### src/rtl/mips_dmem_wait.sv
// Data memory with a fixed number of wait states per access, one request in flight.
// Latency: done pulses LATENCY cycles after the accept edge (one request per LATENCY+2 cycles).
// Backpressure: ready is high only in IDLE; a req seen while ready=0 is dropped, never queued.
module mips_dmem_wait #(
  parameter int DATA_W  = 32,
  parameter int DEPTH   = 32,
  parameter int LATENCY = 1
) (
  input  logic                clk,
  input  logic                rst,
  input  logic                req,
  input  logic                we,
  input  logic [31:0]         addr,
  input  logic [DATA_W-1:0]   wdata,
  input  logic [DATA_W/8-1:0] be,
  output logic                ready,
  output logic                done,
  output logic [DATA_W-1:0]   rdata,
  output logic                err
);

  localparam int NB     = DATA_W / 8;
  localparam int OFF_W  = $clog2(NB);
  localparam int IDX_W  = 32 - OFF_W;
  localparam int MEM_AW = (DEPTH > 1) ? $clog2(DEPTH) : 1;
  localparam int CNT_W  = (LATENCY > 1) ? $clog2(LATENCY) : 1;

  typedef enum logic [1:0] {IDLE, WAIT, DONE} state_t;

  state_t             state;
  state_t             next_state;
  logic [CNT_W-1:0]   cnt;
  logic               lat_we;
  logic [31:0]        lat_addr;
  logic [DATA_W-1:0]  lat_wdata;
  logic [NB-1:0]      lat_be;
  logic [DATA_W-1:0]  mem [DEPTH];

  logic [IDX_W-1:0]   lat_idx;
  logic [MEM_AW-1:0]  mem_idx;
  logic               lat_bad;
  logic               accept;
  logic               commit;

  // Decode of the latched request; the memory index is only used when lat_bad=0.
  assign lat_idx = lat_addr[31:OFF_W];
  assign mem_idx = lat_idx[MEM_AW-1:0];
  assign lat_bad = (|lat_addr[OFF_W-1:0]) || (lat_idx >= IDX_W'(DEPTH));
  assign accept  = (state == IDLE) && req;
  assign commit  = (state == WAIT) && (cnt == '0);

  // State register.
  always_ff @(posedge clk or posedge rst) begin
    if (rst) state <= IDLE;
    else     state <= next_state;
  end

  // Next-state logic: IDLE -> WAIT on accept, WAIT -> DONE when the counter expires.
  always_comb begin
    next_state = state;
    unique case (state)
      IDLE:    if (req) next_state = WAIT;
      WAIT:    if (cnt == '0) next_state = DONE;
      DONE:    next_state = IDLE;
      default: next_state = IDLE;
    endcase
  end

  // Outputs decoded purely from state.
  always_comb begin
    ready = (state == IDLE);
    done  = (state == DONE);
  end

  // Request capture and wait-state counter; inputs are sampled only on the accept edge.
  always_ff @(posedge clk or posedge rst) begin
    if (rst) begin
      cnt       <= '0;
      lat_we    <= 1'b0;
      lat_addr  <= '0;
      lat_wdata <= '0;
      lat_be    <= '0;
    end else if (accept) begin
      cnt       <= CNT_W'(LATENCY - 1);
      lat_we    <= we;
      lat_addr  <= addr;
      lat_wdata <= wdata;
      lat_be    <= be;
    end else if ((state == WAIT) && (cnt != '0)) begin
      cnt <= cnt - CNT_W'(1);
    end
  end

  // Memory array: cleared by reset, byte-lane writes commit on the WAIT->DONE edge.
  always_ff @(posedge clk or posedge rst) begin
    if (rst) begin
      for (int i = 0; i < DEPTH; i++) mem[i] <= '0;
    end else if (commit && lat_we && !lat_bad) begin
      for (int k = 0; k < NB; k++) begin
        if (lat_be[k]) mem[mem_idx][8*k +: 8] <= lat_wdata[8*k +: 8];
      end
    end
  end

  // Completion data: loaded on the commit edge, forced to zero in every other cycle.
  always_ff @(posedge clk or posedge rst) begin
    if (rst) begin
      rdata <= '0;
      err   <= 1'b0;
    end else if (commit) begin
      err   <= lat_bad;
      rdata <= (!lat_we && !lat_bad) ? mem[mem_idx] : '0;
    end else begin
      rdata <= '0;
      err   <= 1'b0;
    end
  end

endmodule

### config.mk
export PLATFORM = ihp-sg13g2
export DESIGN_NAME = mips_dmem_wait
export DESIGN_NICKNAME = d
export VERILOG_FILES = /design/src/rtl/mips_dmem_wait.sv
export SDC_FILE = /design/constraint.sdc
export NUM_CORES = 2
export LEC_CHECK = 0
export BUFFER_PORTS_ARGS = -buffer_cell sg13g2_buf_1
export CAP_MARGIN = 20
export CORE_ASPECT_RATIO = 0.8
export CORE_MARGIN = 25
export CORE_UTILIZATION = 53
export DETAILED_ROUTE_END_ITERATION = 7
export GPL_TIMING_DRIVEN = 0
export PLACE_DENSITY = 0.82
export SYNTH_ARGS = -nofsm -noshare
export SYNTH_HDL_FRONTEND = slang
export SYNTH_SLANG_ARGS = --single-unit
### constraint.sdc
create_clock -name clk -period 24.5 [get_ports clk]
set_input_delay 1.225 -clock clk [delete_from_list [all_inputs] [get_ports clk]]
set_output_delay 1.225 -clock clk [all_outputs]
set_load 0.005 [all_outputs]
==> flow_metrics.env <==
export IMPL_synth_most_common_cell="mux2_1"
export IMPL_cts_sinks=1129
export IMPL_synth_simple_area_share_pct=8.478
export IMPL_violations="max-fanout violations"
export IMPL_final_area_um2=111600
export IMPL_pin_count=107
export IMPL_setup_slack_ns=21.39
export IMPL_routed_wl_um=323900
export IMPL_post_cts_repair_setup_buffers=0
export IMPL_final_core_util_pct=60.89
export IMPL_n_antenna_cell=0
export IMPL_hold_viol=0
export IMPL_dp_hpwl_um=242900
export IMPL_num_nets_final=4983
export IMPL_grt_overflow=0
export IMPL_ant_nets=0
export IMPL_peakVddDrop_mv=0.7331
export IMPL_grt_pass1_vias=41019
export IMPL_drt_iter0_markers=5630
export IMPL_rsz0062_at_grt="false"
export IMPL_dp_cells=4718
export IMPL_finalMaxSlewViolations=0
export IMPL_synthesis_instances=4129
export IMPL_max_freq_mhz=321.3
export IMPL_cts_tree="built"
export IMPL_path_class="reg2reg"
export IMPL_antenna_found_initial=0
export IMPL_fin_skew_ns=0.02342
export IMPL_route_detailed_drc=0
export IMPL_synth_ff_type="dfrbpq_1"
export IMPL_clk_path_buf_depth=4
export IMPL_grt_max_degree=17
export IMPL_die_h_um=434.5
export IMPL_fp_dieW_um=530.7
export IMPL_grt_total_usage_pct=17.63
export IMPL_post_cts_resized=0
export IMPL_cap_violations=0
export IMPL_synth_common_cells="mux2_1 (1605), dfrbpq_1 (1129), nand3_1 (584)"
export IMPL_syn2layout_area_growth_pct=13.91
export IMPL_ys_seq_elements=1129
export IMPL_drive_gt1_share_pct=9.178
export IMPL_vias=42189
export IMPL_core_area_um2=183300
export IMPL_fanout_violations=1
export IMPL_arrival_ns=3.39
export IMPL_yosysWarnings=1
export IMPL_cts_clk_slew_worst_paths_ns=0.02
export IMPL_htree_levels=5
export IMPL_vias_per_cell=8.566
export IMPL_grt_pass1_wl_um=426100
export IMPL_power_density_nw_per_um2=46.75
export IMPL_regToRegSetupSlack_ns=21.39
export IMPL_power_mw=5.217
export IMPL_muxShareOfSynthArea_pct=29.73
export IMPL_max_slew_worst_pin_slew_ns=0.8145
export IMPL_place_congestion=0.6101
export IMPL_n_fill_cell=8092
export IMPL_avgSynthCellArea_um2=23.72
export IMPL_initial_core_util_pct=53.46
export IMPL_stdcell_count=4925
export IMPL_outcome="finished with violations"
export IMPL_slew_limit_headroom_pct=67.51
export IMPL_taps=0
export IMPL_synth_compound_area_share_pct=0.07389
export IMPL_cts_root_buffer="buf_16"
export IMPL_synth_net_count=4201
export IMPL_cp_end_kind="flip-flop"
export IMPL_leakagePower_nw=5452
export IMPL_synth_xor_area_share_pct=0
export IMPL_setup_viol=0
export IMPL_min_path_type="reg2reg"
export IMPL_required_ns=24.78
export IMPL_ys_seq_area_share_pct=56.46
export IMPL_insertion_delay_ns=0.43
export IMPL_port_buffers=106
export IMPL_synthTopCellsByArea="dfrbpq_1 (56%), mux2_1 (30%), nand3_1 (5.4%)"
export IMPL_synth_largest_area_cell="dfrbpq_1"
export IMPL_synth_cell_types=23
export IMPL_period_needed_ns=3.113
export IMPL_start_kind="flip-flop"
export IMPL_cts_buffers=191
export IMPL_cts_hold_fix_buffers=0
export IMPL_placed_area_um2=102200
export IMPL_synth_comb_area_leader="multiplexers"
export IMPL_post_drt_wl_per_cell_um=65.76
export IMPL_die_area_um2=230600
export IMPL_crit_fanout=8
export IMPL_netlist_area_um2=97960
export IMPL_dr_pass1_iters=6
export IMPL_fin_crit_sh_pct=12.70
export IMPL_pre_cts_ws_ns=21.32
export IMPL_synth_top_area_share_pct=56.46
export IMPL_num_rows=101
## routing by layer
| layer | track usage, % | wire length (um) |
|---|---|---|
| Metal5 | 3.782 | 25300 |
| Metal2 | 32.91 | 113700 |
| Metal4 | 5.580 | 45390 |
| Metal3 | 28.67 | 139500 |
## flip-flops by register name (all words and copies together), names as in the netlist
name       count
mem         1024
lat_addr      32
lat_wdata     32
rdata         32
lat_be         4
state          2
cnt            1
err            1
lat_we         1
## where the power goes
| group | switching (mW) | internal, mW |
|---|---|---|
| Sequential | 0.00759 | 2.53 |
| Clock | 0.602 | 1.22 |
| Combinational | 0.643 | 0.204 |
## critical path, stage by stage (launching register included)
cell      delay [ns]
dfrbpq_1        0.17
buf_4           0.12
buf_4           0.13
buf_2           0.12
buf_1           0.39
buf_2           0.31
buf_1           0.56
mux2_1          0.33
nand2_1         0.08
nand4_1         0.15
nor4_1          0.46
nor2_1          0.14
## path summary, 6_finish.rpt
kind | cells past startpoint | startpoint | endpoint
worst min register to register | 1 | state[1] | state[0]
worst max-delay path | 11 | lat_addr[2] | rdata[31]
worst max register to register | 11 | lat_addr[2] | rdata[31]
max in group asynchronous | 8 | rst | mem[113]
min in group asynchronous | 5 | rst | mem[684]
worst min-delay path | 1 | state[1] | state[0]
## through the flow
stage / setup TNS [ns] / hold WS, ns
after floorplan: 0 / 0.2598
after global placement: -2234.61 / 0.2842
after detailed placement: 0 / 0.2936
after CTS: 0 / 0.3015
after global routing: 0 / 0.3174
final: 0 / 0.3045
## area by class of cell
type	instances	area [um2]	share of cell area, %
clock buffer	206	9344	8.374
timing repair buffer	589	4275	3.831
buffer	485	5142	4.608
sequential	1129	55310	49.57
clock inverter	1	5.443	0.004878
multi-input combinational	2513	37500	33.61
inverter	2	10.89	0.009756
## placed cells by master, fill, tap and decap left out, drive strengths merged
cell type  count
a21oi          2
a22oi          5
and2           2
and4           1
buf         1280
dfrbpq      1129
inv            3
mux2        1605
nand2         64
nand2b         6
nand3        584
nand4        123
nor2          61
nor2b          6
nor3          13
nor4          38
or2            2
or4            1
## cells by family after synthesis
| group | count (synthesis) |
|---|---|
| flops | 1129 |
| buf+inv | 487 |
| compound gates | 7 |
| mux | 1605 |
| simple gates | 901 |
Note: power is estimated with default switching activity, not from simulation.
